===== config.mk =====
export PLATFORM = ihp-sg13g2
export DESIGN_NAME = secuenciador_reset
export DESIGN_NICKNAME = d
export VERILOG_FILES = /design/src/rtl/secuenciador_reset.sv
export SDC_FILE = /design/constraint.sdc
export NUM_CORES = 1
export LEC_CHECK = 0
export BUFFER_PORTS_ARGS = -buffer_cell sg13g2_buf_2
export CORE_UTILIZATION = 35
export CTS_BUF_LIST = sg13g2_buf_8
export CTS_CLUSTER_SIZE = 8
export DETAILED_ROUTE_END_ITERATION = 8
export MAX_ROUTING_LAYER = Metal4
export PLACE_DENSITY = 0.51
export SETUP_SLACK_MARGIN = 0.05
export SLEW_MARGIN = 20
export SYNTH_ARGS = -nofsm -noshare
export SYNTH_HDL_FRONTEND = slang
export SYNTH_SLANG_ARGS = --single-unit
export TNS_END_PERCENT = 100

===== constraint.sdc =====
create_clock -name CLK -period 2.7 [get_ports CLK]
set_clock_uncertainty 0.15 [all_clocks]
set_input_delay 0 -clock CLK [delete_from_list [all_inputs] [get_ports CLK]]
set_output_delay 0 -clock CLK [all_outputs]
set_load 0.05 [all_outputs]

===== src/rtl/secuenciador_reset.sv =====
// Reset sequencer and clock-enable generator for the PLL clock domain.
// Qualifies PLL lock, holds the system in reset, then emits /2, /4, /8 enables.
module secuenciador_reset #(
    parameter int LOCK_STABLE = 256,
    parameter int HOLD_CYCLES = 1024
) (
    input  logic CLK,
    input  logic RESET,
    input  logic PLL_LOCK,
    output logic SYS_RESET,
    output logic READY,
    output logic CE_DIV2,
    output logic CE_DIV4,
    output logic CE_DIV8,
    output logic LOCK_LOST
);

    localparam int LW = $clog2(LOCK_STABLE) + 1;
    localparam int HW = $clog2(HOLD_CYCLES) + 1;
    localparam logic [LW-1:0] LOCK_LAST = LW'(LOCK_STABLE - 1);
    localparam logic [HW-1:0] HOLD_LAST = HW'(HOLD_CYCLES - 1);

    typedef enum logic [1:0] {
        WAIT_LOCK = 2'd0,
        HOLD      = 2'd1,
        RUN       = 2'd2
    } state_t;

    logic          sync_meta_r;
    logic          lock_sync_r;
    state_t        state_r;
    state_t        state_s;
    logic [LW-1:0] lock_cnt_r;
    logic [LW-1:0] lock_cnt_s;
    logic [HW-1:0] hold_cnt_r;
    logic [HW-1:0] hold_cnt_s;
    logic [2:0]    dcnt_r;
    logic [2:0]    dcnt_s;
    logic          lost_set_s;
    logic          run_next_s;
    logic          sys_reset_r;
    logic          ready_r;
    logic          ce_div2_r;
    logic          ce_div4_r;
    logic          ce_div8_r;
    logic          lock_lost_r;

    // Two-flop synchronizer for the asynchronous PLL lock indication.
    always_ff @(posedge CLK or posedge RESET) begin
        if (RESET) begin
            sync_meta_r <= 1'b0;
            lock_sync_r <= 1'b0;
        end else begin
            sync_meta_r <= PLL_LOCK;
            lock_sync_r <= sync_meta_r;
        end
    end

    // Next-state and counter logic of the sequencer.
    always_comb begin
        state_s    = state_r;
        lock_cnt_s = lock_cnt_r;
        hold_cnt_s = hold_cnt_r;
        lost_set_s = 1'b0;
        case (state_r)
            WAIT_LOCK: begin
                if (!lock_sync_r) begin
                    lock_cnt_s = '0;
                end else if (lock_cnt_r == LOCK_LAST) begin
                    state_s    = HOLD;
                    lock_cnt_s = '0;
                end else begin
                    lock_cnt_s = lock_cnt_r + LW'(1);
                end
            end
            HOLD: begin
                if (!lock_sync_r) begin
                    state_s    = WAIT_LOCK;
                    hold_cnt_s = '0;
                    lost_set_s = 1'b1;
                end else if (hold_cnt_r == HOLD_LAST) begin
                    state_s    = RUN;
                    hold_cnt_s = '0;
                end else begin
                    hold_cnt_s = hold_cnt_r + HW'(1);
                end
            end
            RUN: begin
                if (!lock_sync_r) begin
                    state_s    = WAIT_LOCK;
                    lost_set_s = 1'b1;
                end else begin
                    state_s = RUN;
                end
            end
            default: begin
                state_s    = WAIT_LOCK;
                lock_cnt_s = '0;
                hold_cnt_s = '0;
            end
        endcase
    end

    // Divider phase: counts only while staying in RUN, zero otherwise.
    always_comb begin
        run_next_s = (state_s == RUN);
        if ((state_r == RUN) && run_next_s) begin
            dcnt_s = dcnt_r + 3'd1;
        end else begin
            dcnt_s = 3'd0;
        end
    end

    // State and counter registers.
    always_ff @(posedge CLK or posedge RESET) begin
        if (RESET) begin
            state_r    <= WAIT_LOCK;
            lock_cnt_r <= '0;
            hold_cnt_r <= '0;
            dcnt_r     <= 3'd0;
        end else begin
            state_r    <= state_s;
            lock_cnt_r <= lock_cnt_s;
            hold_cnt_r <= hold_cnt_s;
            dcnt_r     <= dcnt_s;
        end
    end

    // Outputs registered from the next state so they change on the same edge as the state.
    always_ff @(posedge CLK or posedge RESET) begin
        if (RESET) begin
            sys_reset_r <= 1'b1;
            ready_r     <= 1'b0;
            ce_div2_r   <= 1'b0;
            ce_div4_r   <= 1'b0;
            ce_div8_r   <= 1'b0;
            lock_lost_r <= 1'b0;
        end else begin
            sys_reset_r <= !run_next_s;
            ready_r     <= run_next_s;
            ce_div2_r   <= run_next_s & dcnt_s[0];
            ce_div4_r   <= run_next_s & (dcnt_s[1:0] == 2'd3);
            ce_div8_r   <= run_next_s & (dcnt_s == 3'd7);
            lock_lost_r <= lock_lost_r | lost_set_s;
        end
    end

    assign SYS_RESET = sys_reset_r;
    assign READY     = ready_r;
    assign CE_DIV2   = ce_div2_r;
    assign CE_DIV4   = ce_div4_r;
    assign CE_DIV8   = ce_div8_r;
    assign LOCK_LOST = lock_lost_r;

endmodule


===== ihp-sg13g2_excerpts/config.mk =====
# Some lines of ihp-sg13g2/config.mk
# The design's config.mk overrides what is set with ?=.
export DONT_USE_CELLS += \
sg13g2_lgcp_1 \
sg13g2_sighold \
sg13g2_slgcp_1 \
sg13g2_dfrbp_2
export MIN_ROUTING_LAYER    ?= Metal2
export MAX_ROUTING_LAYER    ?= Metal5

===== ihp-sg13g2_excerpts/tech.lef =====
# Some lines of ihp-sg13g2/lef/sg13g2_tech.lef
LAYER Metal2
  TYPE ROUTING ;
  DIRECTION VERTICAL ;
  PITCH 0.48 ;
  WIDTH 0.20 ;
END Metal2
LAYER Metal3
  TYPE ROUTING ;
  DIRECTION HORIZONTAL ;
  PITCH 0.42 ;
  WIDTH 0.20 ;
END Metal3
LAYER Metal4
  TYPE ROUTING ;
  DIRECTION VERTICAL ;
  PITCH 0.48 ;
  WIDTH 0.20 ;
END Metal4
LAYER Metal5
  TYPE ROUTING ;
  DIRECTION HORIZONTAL ;
  PITCH 0.42 ;
  WIDTH 0.20 ;
END Metal5
# Some lines of ihp-sg13g2/lef/sg13g2_stdcell.lef
SITE CoreSite
  CLASS CORE ;
  SIZE 0.48 BY 3.78 ;
END CoreSite

===== ihp-sg13g2_excerpts/setRC.tcl =====
# Some lines of ihp-sg13g2/setRC.tcl
# kohm/um and pF/um, for estimates until the routed wires are extracted.
set_layer_rc -layer Metal2 -resistance 2.53519E-03 -capacitance 1.69121E-04
set_layer_rc -layer Metal3 -resistance 1.54329E-03 -capacitance 1.82832E-04
set_layer_rc -layer Metal4 -resistance 6.31424E-04 -capacitance 1.66454E-04
set_layer_rc -layer Metal5 -resistance 6.84051E-04 -capacitance 8.57431E-05
set_wire_rc -signal -resistance 2.07259E-03 -capacitance 1.73072E-04
set_wire_rc -clock -resistance 2.48603E-03 -capacitance 1.44812E-04

===== ihp-sg13g2_excerpts/cells.lib =====
/* An excerpt, not the whole library; the values are those that the flow read. It holds, for a
   selection of cell families, the type with the most total area after synthesis (run 1). It also
   covers part of the worst setup path after layout (run 1). Some of that path's arcs have their
   delay table, in full. Further tables are examples, with their first few index points only. Other
   cells, attributes and tables are omitted. */
/* ihp-sg13g2/lib/sg13g2_stdcell_typ_1p20V_25C.lib */
library (sg13g2_stdcell_typ_1p20V_25C) {
  delay_model : table_lookup;
  capacitive_load_unit (1,pf);
  leakage_power_unit : "1pW";
  time_unit : "1ns";
  voltage_unit : "1V";
  nom_temperature : 25;
  nom_voltage : 1.2;
  operating_conditions (sg13g2_stdcell_typ_1p20V_25C) {
    process : 1;
    temperature : 25;
    voltage : 1.2;
  }
  power_lut_template (POWER_7x7ds1) {
    variable_1 : input_transition_time;
    variable_2 : total_output_net_capacitance;
  }
  lu_table_template (TIMING_DELAY_7x7ds1) {
    variable_1 : input_net_transition;
    variable_2 : total_output_net_capacitance;
  }
  power_lut_template (passive_POWER_7x1ds1) {
    variable_1 : input_transition_time;
  }
  cell (sg13g2_buf_8) {
    area : 23.5872;
    cell_leakage_power : 692.69;
    pin (X) {
      direction : "output";
      function : "A";
      max_capacitance : 2.4;
    }
    pin (A) {
      direction : "input";
      capacitance : 0.00856578;
      rise_capacitance : 0.00870885;
      fall_capacitance : 0.00842272;
    }
  }
  cell (sg13g2_dfrbpq_1) {
    area : 48.9888;
    cell_leakage_power : 510.516;
    pin (Q) {
      direction : "output";
      function : "IQ";
      max_capacitance : 0.3;
      timing () {
        related_pin : "CLK";
        timing_sense : non_unate;
        timing_type : rising_edge;
        cell_rise (TIMING_DELAY_7x7ds1) {
          index_1 ("0.0186, 0.0966, 0.174, 0.3294, 0.6408, 1.263, 2.5074");
          index_2 ("0.001, 0.0234, 0.039, 0.0648, 0.108, 0.18, 0.3");
          values ( \
            "0.156312, 0.221556, 0.264872, 0.336742, 0.456284, 0.655461, 0.98727", \
            "0.193883, 0.259702, 0.303134, 0.374646, 0.494267, 0.693571, 1.02603", \
            "0.219552, 0.28525, 0.328671, 0.400172, 0.519756, 0.718981, 1.05283", \
            "0.258003, 0.323679, 0.367198, 0.438686, 0.558207, 0.75734, 1.0894", \
            "0.313349, 0.378983, 0.422406, 0.494019, 0.613563, 0.812697, 1.14462", \
            "0.389671, 0.455303, 0.498808, 0.570266, 0.689911, 0.889149, 1.22102", \
            "0.492522, 0.55849, 0.601935, 0.673454, 0.793027, 0.992345, 1.32417" \
          );
        }
      }
    }
    pin (CLK) {
      direction : "input";
      capacitance : 0.00276968;
      rise_capacitance : 0.00296935;
      fall_capacitance : 0.00253673;
      internal_power () {
        rise_power (passive_POWER_7x1ds1) {
          index_1 ("0.0186, 0.0966, 0.174");
          values ( \
            "0.0110468, 0.0106605, 0.0106869" \
          );
        }
      }
    }
    pin (D) {
      direction : "input";
      capacitance : 0.00141962;
      rise_capacitance : 0.00140953;
      fall_capacitance : 0.00142972;
    }
    pin (RESET_B) {
      direction : "input";
      capacitance : 0.00508666;
      rise_capacitance : 0.00509659;
      fall_capacitance : 0.00507838;
    }
    ff (IQ,IQN) {
      clear : "RESET_B'";
      clocked_on : "CLK";
      next_state : "D";
    }
  }
  cell (sg13g2_nor2_1) {
    area : 7.2576;
    cell_leakage_power : 82.9235;
    pin (Y) {
      direction : "output";
      function : "!(A+B)";
      max_capacitance : 0.3;
      internal_power () {
        related_pin : "B";
        rise_power (POWER_7x7ds1) {
          index_1 ("0.0186, 0.0966");
          index_2 ("0.001, 0.0234, 0.039");
          values ( \
            "0.00214703, 0.00254861, 0.00255102", \
            "0.00206685, 0.00230515, 0.00233929" \
          );
        }
      }
    }
    pin (A) {
      direction : "input";
      capacitance : 0.00304068;
      rise_capacitance : 0.00301218;
      fall_capacitance : 0.00306918;
    }
    pin (B) {
      direction : "input";
      capacitance : 0.00291906;
      rise_capacitance : 0.00299277;
      fall_capacitance : 0.00284534;
    }
  }
  cell (sg13g2_o21ai_1) {
    area : 9.072;
    cell_leakage_power : 126.64;
    pin (Y) {
      direction : "output";
      function : "!((A1+A2)*B1)";
      max_capacitance : 0.3;
    }
    pin (A1) {
      direction : "input";
      capacitance : 0.00337155;
      rise_capacitance : 0.00346418;
      fall_capacitance : 0.00327892;
    }
    pin (A2) {
      direction : "input";
      capacitance : 0.0033406;
      rise_capacitance : 0.00352754;
      fall_capacitance : 0.00315366;
    }
    pin (B1) {
      direction : "input";
      capacitance : 0.00320963;
      rise_capacitance : 0.00329962;
      fall_capacitance : 0.00311964;
    }
  }
  cell (sg13g2_xnor2_1) {
    area : 14.5152;
    cell_leakage_power : 194.767;
    pin (Y) {
      direction : "output";
      function : "!(A^B)";
      max_capacitance : 0.3;
    }
    pin (A) {
      direction : "input";
      capacitance : 0.00562179;
      rise_capacitance : 0.00565498;
      fall_capacitance : 0.0055886;
    }
    pin (B) {
      direction : "input";
      capacitance : 0.00508831;
      rise_capacitance : 0.00510961;
      fall_capacitance : 0.00506701;
    }
  }
  cell (sg13g2_xor2_1) {
    area : 14.5152;
    pin (X) {
      direction : "output";
      function : "(A^B)";
      max_capacitance : 0.3;
      timing () {
        related_pin : "B";
        timing_sense : non_unate;
        timing_type : combinational;
        cell_fall (TIMING_DELAY_7x7ds1) {
          index_1 ("0.0186, 0.0966, 0.174, 0.3294, 0.6408, 1.263, 2.5074");
          index_2 ("0.001, 0.0234, 0.039, 0.0648, 0.108, 0.18, 0.3");
          values ( \
            "0.0390439, 0.134151, 0.198205, 0.303748, 0.480365, 0.773857, 1.26301", \
            "0.0684126, 0.17613, 0.240803, 0.346388, 0.522808, 0.816893, 1.30572", \
            "0.0867431, 0.213214, 0.281447, 0.388427, 0.564772, 0.858433, 1.34786", \
            "0.112062, 0.271723, 0.351199, 0.467295, 0.648004, 0.941623, 1.43073", \
            "0.147339, 0.359064, 0.459297, 0.598626, 0.801712, 1.10883, 1.59943", \
            "0.194701, 0.483622, 0.61506, 0.7963, 1.04607, 1.40215, 1.92881", \
            "0.256981, 0.650146, 0.832873, 1.07507, 1.40595, 1.85558, 2.48411" \
          );
        }
      }
    }
    pin (A) {
      direction : "input";
      capacitance : 0.00574527;
      rise_capacitance : 0.00581365;
      fall_capacitance : 0.00567688;
    }
    pin (B) {
      direction : "input";
      capacitance : 0.00513561;
      rise_capacitance : 0.00521677;
      fall_capacitance : 0.00505445;
    }
  }
}

# Use of the excerpt's cells after synthesis (run 1)
synth_cells_by_type:
  columns: ["lib_cell", "n", "area_um2"]
  rows:
  - ["dfrbpq_1", 31, 1518.7]
  - ["nor2_1", 18, 130.6]
  - ["o21ai_1", 14, 127.0]
  - ["xnor2_1", 8, 116.1]
  - ["xor2_1", 6, 87.1]
  - ["buf_8", 3, 70.8]
  - ["other types (20)", 63, 580.6]
  - ["total", 143, 2630.9]

# Cell delays on the worst setup path of the routed design (run 1)
# Extracted parasitics: loads include the wires, and delays are computed at the effective capacitance, not at the whole load.
layout_path_start:
  path_kind: "register -> register"
  launch_clock_arrival_ns: 0.1648
layout_arcs:
  columns: ["lib_cell", "pins", "edge_in_out", "wire_delay_in_ns", "input_slew_ns", "fanout", "load_pF", "arc_delay_ns", "out_arrival_ns"]
  rows:
  - ["dfrbpq_1", "CLK to Q", "rise to rise", 0.0000, 0.0229, 6, 0.0294, 0.2402, 0.4050]
  - ["buf_1", "A to X", "rise to rise", 0.0004, 0.1251, 6, 0.0259, 0.1640, 0.5695]
  - ["xor2_1", "B to X", "rise to fall", 0.0003, 0.1120, 7, 0.0312, 0.2158, 0.7855]
  - ["nor4_1", "B to Y", "fall to rise", 0.0003, 0.1980, 1, 0.0055, 0.2119, 0.9977]
  - ["xnor2_1", "B to Y", "rise to rise", 0.0000, 0.1721, 1, 0.0059, 0.1362, 1.1339]
  - ["nor2_1", "B to Y", "rise to fall", 0.0001, 0.0994, 1, 0.0018, 0.0462, 1.1802]
layout_capture:
  t_arrival_ns: 1.1802
  required_time_ns: 2.5987
  setup_slack_ns: 1.4184

==> flow_summary.toml, run 1 <==
[routing]
avgViaCountPerCell = 6.07
postRouteAntennaNets = 0
first_iter_violations = 39
wire_per_inst_um = 21.7
drt_pass1_iterations = 4
drc = 0
vias = 1001
wl_um = 3580

[placement]
place_congestion = 0.575
io_buffers = 8
dp_hpwl_um = 2530
place_area_sq_um = 2670

[power]
power_mw = 1.02
pwr-share-seq_pct = 61.8
vdd_drop_max_v = 0.00231
p_leak_nw = 280
p_comb_share_pct = 1.9
intPower_mw = 0.878
net-switching-power_mw = 0.140
clkPwrFrac_pct = 36.3
p_per_area_nw_per_um2 = 349
sw_frac_of_total_pct = 13.8

[floorplan]
fp.coreArea_sq_um = 7190
pin_count = 9
num_rows = 22
taps = 0
start_util_pct = 36.6
die_area_sq_um = 14800
fp.dieH_um = 122
dieWidth_um = 122

[timing]
min_period_over_period_pct = 47.5
rsz0062_at_grt = "false"
setup_viol = 0
worstMarginPinSlew_ps = 278
setup-tns-final_ps = 0
drv_fanout = 0
clock.fmax_ghz = 0.780
period_minus_slack_ps = 1280
drv_slew = 0
slew-limit-headroom_pct = 88.9
hold_viol_final = 0

[synthesis]
ys_ff_latch = 31
yosysWarnings = 1
syn_nets = 146
ys_seq_area_share_pct = 57.7
synthesis.area_sq_um = 2630
synthDistinctLibCells = 26
avgSynthCellArea_sq_um = 18.4
synthCells = 143

[layout]
final_cell_area_sq_um = 2920
num-fill-cells = 447
diodes = 0
final_net_count = 169
multiInputGateArea_sq_um = 960
mostFrequentLayoutCell = "dfrbpq_1"
layout.area.seq_sq_um = 1520
areaGrowthSynthToFinish_pct = 10.9
layout_common_cells = "dfrbpq_1, nor2_1, o21ai_1"
drive_gt1_share_pct = 11.5

[flow_run]
max_cap_viol_count = 0

[clock_tree]
postCtsSetupBuffers = 0
tritoncts = "built"
htree_levels = 3
clk_pin_slew_ps = 20
hold_buffers = 2
clk_path_buf_depth = 2
worstSkewPairLatency_ps = 170
cts_buffers = 9
ctsResizeCount = 0
clkSinkCount = 31
clock-root-buffer = "buf_8"

[critical_path]
critPathLaunchType = "flop"
path_class = "flop to flop"
crit_fanout = 7
crit_required_ps = 2600
worstSetupEndpointType = "flop"
cp.arrival_ps = 1180

[grt]
antenna_found_initial = 0
grt_max_degree = 9
grt_pass1_wl_um = 6060
grt_use_total_pct = 5.48
grt_overflow = 0
grt_pass1_vias = 1078

[outcome]
status = "finished clean"

[hold_path]
hold_path_class = "flop to flop"
-- Yosys cell counts --
cell | n | area share (%)
a21o_1 | 2 | 0.97
a21oi_1 | 5 | 1.7
and2_1 | 2 | 0.69
and3_1 | 4 | 1.9
and4_2 | 1 | 0.62
buf_1 | 1 | 0.28
buf_2 | 1 | 0.34
buf_8 | 3 | 2.7
dfrbpq_1 | 31 | 58
inv_1 | 12 | 2.5
mux2_1 | 2 | 1.4
nand2_1 | 9 | 2.5
nand2b_1 | 2 | 0.69
nand3_1 | 3 | 1.0
nand3b_1 | 1 | 0.48
nand4_1 | 4 | 1.7
nor2_1 | 18 | 5.0
nor2b_1 | 1 | 0.34
nor2b_2 | 1 | 0.48
nor3_1 | 7 | 2.4
nor4_1 | 3 | 1.2
o21ai_1 | 14 | 4.8
or2_1 | 1 | 0.34
or3_1 | 1 | 0.48
xnor2_1 | 8 | 4.4
xor2_1 | 6 | 3.3
-- critical path, cell delays in order (launching register included) --
cell and delay (ps):
dfrbpq_1 240, buf_1 160, xor2_1 220, nor4_1 210, xnor2_1 140, nor2_1 50
-- power by group through the flow --
stage	sequential, mW	combinational (mW)	clock (mW)
floorplan	0.633	0.0127	0
finish	0.629	0.0195	0.370
CTS	0.629	0.0199	0.378
global placement	0.634	0.0178	0
global route	0.629	0.0225	0.399
detailed placement	0.634	0.0180	0
-- through the flow --
step | util (%) | hold slack, ps | instances | worst slack, ps
after detailed placement | 37.1 | -59.0 | 153 | 1440
after global placement | 37.1 | -58.9 | 153 | 1470
final | 40.6 | 42.0 | 165 | 1420
after floorplan | - | -118 | 143 | 1480
after CTS | 40.6 | 42.1 | 165 | 1420
after global routing | 40.6 | 45.9 | 165 | 1290
-- registers in the layout (all words and copies together), names as in the netlist --
register     flops
CE_DIV2          1
CE_DIV4          1
CE_DIV8          1
LOCK_LOST        1
READY            1
SYS_RESET        1
dcnt_r           2
hold_cnt_r      11
lock_cnt_r       9
lock_sync_r      1
state_r          1
sync_meta_r      1
-- area by class of cell --
class	instances	area share (%)
Clock buffer	9	7.28
Clock inverter	1	0.187
Inverter	12	2.24
Multi-Input combinational cell	95	32.9
Sequential cell	31	52.1
Timing Repair Buffer	17	5.35
-- worst paths after layout --
check,slack (ps),start,cells past startpoint,endpoint
max,1420,READY$_DFF_PP0_,5,lock_cnt_r[7]$_DFFE_PP0N_
min,40,sync_meta_r$_DFF_PP0_,0,lock_sync_r$_DFF_PP0_
max reg2reg,1420,READY$_DFF_PP0_,5,lock_cnt_r[7]$_DFFE_PP0N_
min reg2reg,40,sync_meta_r$_DFF_PP0_,0,lock_sync_r$_DFF_PP0_
max in group asynchronous,1580,RESET,5,CE_DIV8$_DFF_PP0_
min in group asynchronous,330,RESET,3,LOCK_LOST$_DFF_PP0_
-- kinds of logic (layout without fill, tap and decap cells) --
kind of cell / Yosys count / count (layout) / share of synthesized area, %
buffers and inverters: 17 / 39 / 5.79
DFF: 31 / 31 / 57.7
and+or+nand+nor: 58 / 58 / 19.9
xor gates and xnor gates: 14 / 14 / 7.72
AOI/OAI and AO/OA: 21 / 21 / 7.52
muxes: 2 / 2 / 1.38
-- per-layer routing --
metal   up-vias  global-route usage, %  wire (um)
Metal2      451                   9.13       1760
Metal3        2                   6.89       1780
Metal1      548                      -          -
Metal4        0                      0         35
Metal5        -                      -          0
(Power assumes the default switching activity.)
==> run 2, diff against run 1 <==
==> constraint.sdc (replaced) <==
create_clock -name CLK -period 1.26 [get_ports CLK]
set_clock_uncertainty 0.15 [all_clocks]
set_input_delay 0 -clock CLK [delete_from_list [all_inputs] [get_ports CLK]]
set_output_delay 0 -clock CLK [all_outputs]
set_load 0.05 [all_outputs]
==> flow_summary.toml, run 2 (synthesis gave the netlist of run 1 again) <==
[layout]
areaGrowthSynthToFinish_pct = 13.5
largest_reg_flops = 11
top_register = "hold_cnt_r"
mostFrequentLayoutCell = "dfrbpq_1"
diodes = 0
final_net_count = 175
drive_gt1_share_pct = 11.3
layout_common_cells = "dfrbpq_1, inv_1, nor2_1"
top_regs = "hold_cnt_r: 11 flops, lock_cnt_r: 9 flops, dcnt_r: 2 flops"

[floorplan]
dieWidth_um = 122
taps = 0
pin_count = 9
start_util_pct = 36.6
die_area_sq_um = 14800
fp.coreArea_sq_um = 7190
num_rows = 22
fp.dieH_um = 122

[clock_tree]
ctsResizeCount = 0
worstSkewPairLatency_ps = 170
hold_buffers = 1
clk_path_buf_depth = 2
htree_levels = 3
clkSinkCount = 31
postCtsSetupBuffers = 0
cts_buffers = 9
clk_pin_slew_ps = 30
tritoncts = "built"
clock-root-buffer = "buf_8"

[critical_path]
critPathLaunchType = "flop"
r2r_cells = 4
r2r-start = "hold_cnt_r[0]$_DFFE_PP0N_"
rrSetupSlack_ps = 130
path_class = "flop to flop"
timing.rr.end = "hold_cnt_r[10]$_DFFE_PP0N_"
cp.arrival_ps = 1020
crit_fanout = 5
worstSetupEndpointType = "flop"
crit_required_ps = 1150

[grt]
grt_pass1_vias = 1108
antenna_found_initial = 0
grt_use_total_pct = 5.37
grt_max_degree = 9
grt_overflow = 0
grt_pass1_wl_um = 6010

[routing]
wire_per_inst_um = 20.2
postRouteAntennaNets = 0
vias = 1025
wl_um = 3570
first_iter_violations = 44
avgViaCountPerCell = 5.79
drt_pass1_iterations = 4
drc = 0

[outcome]
status = "finished clean"

[flow_run]
max_cap_viol_count = 0

[timing]
rsz0062_at_grt = "false"
period_minus_slack_ps = 1130
hold_viol_final = 0
drv_slew = 0
clock.fmax_ghz = 0.883
setup_viol = 0
drv_fanout = 0
fin_hold_ws_ps = 46.8
slew-limit-headroom_pct = 91.1
min_period_over_period_pct = 89.9
setup-tns-final_ps = 0
worstMarginPinSlew_ps = 223

[hold_path]
hold_path_class = "flop to flop"
hold_path_startpoint = "sync_meta_r$_DFF_PP0_"
hold_end = "lock_sync_r$_DFF_PP0_"
worstHoldPathCells = 0

[power]
p_per_area_nw_per_um2 = 742
p_leak_nw = 275
vdd_drop_max_v = 0.00453

[placement]
io_buffers = 8
dp_hpwl_um = 2670
place_congestion = 0.561
[run 2: cell count changes in the layout (fill, tap and decap cells not counted), sizes merged]
cell / previous run / this run
buf: 24 / 31
inv: 13 / 19
dlygate4sd3: 2 / 1
[run 2: routing by layer]
metal / track usage [%] / part of all wire [%] / wire length, um / up-vias
Metal1: - / - / - / 573
Metal2: 9.52 / 51 / 1830 / 437
Metal3: 6.32 / 48 / 1710 / 15
Metal4: 0 / 0.98 / 35 / 0
Metal5: - / 0 / 0 / -
[run 2: worst max path at each step]
stage / startpoint / to / slack [ps] / cells past startpoint
finish: hold_cnt_r[0]$_DFFE_PP0N_ / hold_cnt_r[10]$_DFFE_PP0N_ / 130 / 4
global route: hold_cnt_r[0]$_DFFE_PP0N_ / hold_cnt_r[10]$_DFFE_PP0N_ / 70 / 4
CTS: hold_cnt_r[0]$_DFFE_PP0N_ / hold_cnt_r[10]$_DFFE_PP0N_ / 130 / 4
detailed placement: hold_cnt_r[0]$_DFFE_PP0N_ / hold_cnt_r[10]$_DFFE_PP0N_ / 130 / 4
global placement: hold_cnt_r[0]$_DFFE_PP0N_ / SYS_RESET$_DFF_PP1_ / 150 / 4
floorplan: READY$_DFF_PP0_ / lock_cnt_r[7]$_DFFE_PP0N_ / 130 / 5
[run 2: through the flow]
| stage | cell area [sq um] | std cells | utilization, % | setup slack, ps | total power [mW] |
|---|---|---|---|---|---|
| final | 2990 | 177 | 41.6 | 128 | 2.21 |
| after global routing | 2990 | 177 | 41.6 | 68.7 | 2.29 |
| after CTS | 2990 | 177 | 41.6 | 125 | 2.24 |
| after detailed placement | 2720 | 160 | 37.9 | 128 | 1.40 |
| after global placement | 2720 | 160 | 37.9 | 154 | 1.40 |
| after floorplan | 2630 | 143 | - | 133 | 1.38 |
[run 2: cell type report]
cell class	count	area, sq um
Multi-Input combinational cell	95	960
Sequential cell	31	1520
Clock inverter	7	38.1
Inverter	12	65.3
Clock buffer	9	212
Fill cell	451	4200
Timing Repair Buffer	23	191
[run 2: critical path: stages, from the launching register on]
cell and delay, ps:
dfrbpq_1 210, and4_2 220, nand4_1 200, o21ai_1 140
a21oi_1 80
[run 2: where the power goes]
part / switching (mW) / internal, mW
logic: 0.0269 / 0.0143
registers: 0.00623 / 1.34
clock network: 0.286 / 0.539
==> run 3, diff against run 2 <==
--- a/config.mk
+++ b/config.mk
@@ -5,14 +5,17 @@
 export SDC_FILE = /design/constraint.sdc
 export NUM_CORES = 1
 export LEC_CHECK = 0
+export ABC_AREA = 1
 export BUFFER_PORTS_ARGS = -buffer_cell sg13g2_buf_2
+export CAP_MARGIN = 10
 export CORE_UTILIZATION = 35
 export CTS_BUF_LIST = sg13g2_buf_8
 export CTS_CLUSTER_SIZE = 8
 export DETAILED_ROUTE_END_ITERATION = 8
 export MAX_ROUTING_LAYER = Metal4
-export PLACE_DENSITY = 0.51
+export PLACE_DENSITY = 0.52
 export SETUP_SLACK_MARGIN = 0.05
+export SKIP_LAST_GASP = 1
 export SLEW_MARGIN = 20
 export SYNTH_ARGS = -nofsm -noshare
 export SYNTH_HDL_FRONTEND = slang
==> flow_summary.toml, run 3 <==
[clock_tree]
clkSinkCount = 31
htree_levels = 3
clock-root-buffer = "buf_8"
clk_path_buf_depth = 2
tritoncts = "built"
clk_pin_slew_ps = 30
cts_buffers = 9
worstSkewPairLatency_ps = 170

[timing]
slew-limit-headroom_pct = 91.6
hold_viol_final = 3
setup_viol = 0
clock.fmax_ghz = 0.876
drv_slew = 0
min_period_over_period_pct = 90.6
drv_fanout = 0
setup-tns-final_ps = 0
worstMarginPinSlew_ps = 211
rsz0062_at_grt = "false"
fin_hold_ws_ps = -11.7
period_minus_slack_ps = 1140

[synthesis]
syn_nets = 151
synth_top_flop_cell = "dfrbpq_1"
synthesis.area_sq_um = 2460
synthCells = 148
yosysTopAreaCell = "dfrbpq_1"
synth.cells.most_frequent = "dfrbpq_1, nand2_1, inv_1"
yosysWarnings = 1
ys_ff_latch = 31
netlist.area_leader.share_pct = 61.7
netlist_top_cells_area = "dfrbpq_1, nand2_1, inv_1"
synthDistinctLibCells = 16
ys_seq_area_share_pct = 61.7
avgSynthCellArea_sq_um = 16.6
synth_most_common_cell = "dfrbpq_1"

[floorplan]
start_util_pct = 37.1
taps = 0
fp.dieH_um = 119
die_area_sq_um = 14100
pin_count = 9
fp.coreArea_sq_um = 6630
dieWidth_um = 119
num_rows = 21

[routing]
first_iter_violations = 56
postRouteAntennaNets = 0
avgViaCountPerCell = 5.34
wl_um = 3630
vias = 1014
drc = 0
drt_pass1_iterations = 4
wire_per_inst_um = 19.1

[placement]
io_buffers = 8
place_area_sq_um = 2590
dp_hpwl_um = 2540
place_congestion = 0.567

[critical_path]
crit_required_ps = 1150
crit_slowest_cell = "dfrbpq_1"
slowest_delay_ps = 190
rrSetupSlack_ps = 120
r2r-start = "hold_cnt_r[3]$_DFFE_PP0N_"
crit_fanout = 3
path_cells = "nand2_1 -> nor2b_2 -> nand3_1 -> buf_1 -> buf_1 -> a21oi_1 -> nand2_1 -> o21ai_1"
critPathLaunchType = "flop"
path_class = "flop to flop"
r2r_cells = 8
path_delay_family = "simple AND/OR/NAND/NOR gates"
cp.arrival_ps = 1030
timing.rr.end = "hold_cnt_r[8]$_DFFE_PP0N_"
worstSetupEndpointType = "flop"
worst-path-buf-inv = 2

[hold_path]
hold_path_class = "primary input to async pin"

[power]
pwr-share-seq_pct = 61.0
p_leak_nw = 241
vdd_drop_max_v = 0.00470
clkPwrFrac_pct = 37.5
sw_frac_of_total_pct = 14.2
p_per_area_nw_per_um2 = 748
net-switching-power_mw = 0.313
intPower_mw = 1.89
p_comb_share_pct = 1.5

[grt]
grt_overflow = 0
grt_pass1_vias = 1055
grt_pass1_wl_um = 5880
grt_max_degree = 9
antenna_found_initial = 0
grt_use_total_pct = 5.43

[layout]
areaGrowthSynthToFinish_pct = 19.7
final_net_count = 188
top_register = "hold_cnt_r"
layout_common_cells = "dfrbpq_1, inv_1, nand2_1"
diodes = 0
final_cell_area_sq_um = 2950
num-fill-cells = 415
top_regs = "hold_cnt_r: 11 flops, lock_cnt_r: 9 flops, dcnt_r: 2 flops"
drive_gt1_share_pct = 15.3
largest_reg_flops = 11

[flow_run]
max_cap_viol_count = 0

[outcome]
violations = "hold timing"
status = "complete, but fails checks"
[run 3: changes by cell type after synthesis, moves of 3 or more]
cell and delta:
and3_1 -4, buf_8 -3, inv_1 +11, nand2_1 +15, nand3_1 +3, nand4_1 -4
nor2b_1 +9, nor3_1 +3, nor3_2 +3, xnor2_1 -6, xor2_1 -6
[run 3: timing repair]
| item | in CTS | in global routing |
|---|---|---|
| gates resized for setup | 0 | 5 |
| hold buffers | 1 | 0 |
| setup endpoints to repair | 8 | 15 |
| setup buffers | 3 | 7 |
| endpoints found under the hold margin | 1 | 0 |
| pin swaps | 2 | 3 |
[run 3: how the worst max path moves through the flow]
stage,startpoint,end,slack [ps],cells past startpoint
after floorplan,READY$_DFF_PP0_,lock_cnt_r[7]$_DFFE_PP0N_,100,6
after global placement,state_r[0]$_DFF_PP0_,hold_cnt_r[10]$_DFFE_PP0N_,50,6
after detailed placement,state_r[0]$_DFF_PP0_,hold_cnt_r[10]$_DFFE_PP0N_,4,6
after CTS,state_r[0]$_DFF_PP0_,hold_cnt_r[6]$_DFFE_PP0N_,70,6
after global routing,hold_cnt_r[3]$_DFFE_PP0N_,hold_cnt_r[9]$_DFFE_PP0N_,20,9
final,hold_cnt_r[3]$_DFFE_PP0N_,hold_cnt_r[8]$_DFFE_PP0N_,120,8
[run 3: logic make-up after synthesis]
group	synth area share, %
AOI/OAI and AO/OA	6.78
buffers and inverters	5.38
and+or+nand+nor	25.0
xor gates and xnor gates	1.18
DFF	61.7
[run 3: per-layer routing]
| metal | wire length, um | track usage [%] | share of wire, % |
|---|---|---|---|
| Metal5 | 0 | - | 0 |
| Metal4 | 15 | 0 | 0.41 |
| Metal3 | 1560 | 6.12 | 43 |
| Metal2 | 2060 | 9.94 | 57 |
[run 3: power groups by stage]
| stage | sequential, mW | combinational, mW | clock (mW) |
|---|---|---|---|
| 3_5_place_dp | 1.35 | 0.0324 | 0 |
| 3_3_place_gp | 1.35 | 0.0313 | 0 |
| 2_1_floorplan | 1.35 | 0.0211 | 0 |
| 4_1_cts | 1.34 | 0.0343 | 0.843 |
| 6_report | 1.34 | 0.0336 | 0.826 |
| 5_1_grt | 1.34 | 0.0399 | 0.888 |
[run 3: worst register-to-register path: stages, from the launching register on]
cell      delay, ps
dfrbpq_1        190
nand2_1         100
nor2b_2          90
nand3_1         150
buf_1           110
buf_1            70
a21oi_1          60
nand2_1          60
o21ai_1          40
[run 3: area by class of cell]
| class | count | area [sq um] | share of cell area [%] |
|---|---|---|---|
| clock buffer | 9 | 212 | 7.20 |
| inverter | 24 | 134 | 4.56 |
| timing repair buffer | 26 | 214 | 7.27 |
| multi-input combinational | 93 | 826 | 28.0 |
| sequential | 31 | 1520 | 51.7 |
| clock inverter | 7 | 38.1 | 1.29 |
[run 3: per-stage QoR]
step	power, mW	utilization (%)	hold slack, ps	std cells	worst slack, ps
2_1_floorplan	1.37	-	-118	148	103
3_3_place_gp	1.39	39.0	-57.3	163	50.8
3_5_place_dp	1.39	39.0	-55.1	163	3.63
4_1_cts	2.22	43.4	3.42	183	68.5
5_1_grt	2.27	44.4	19.9	190	16.9
6_report	2.20	44.4	-11.7	190	119
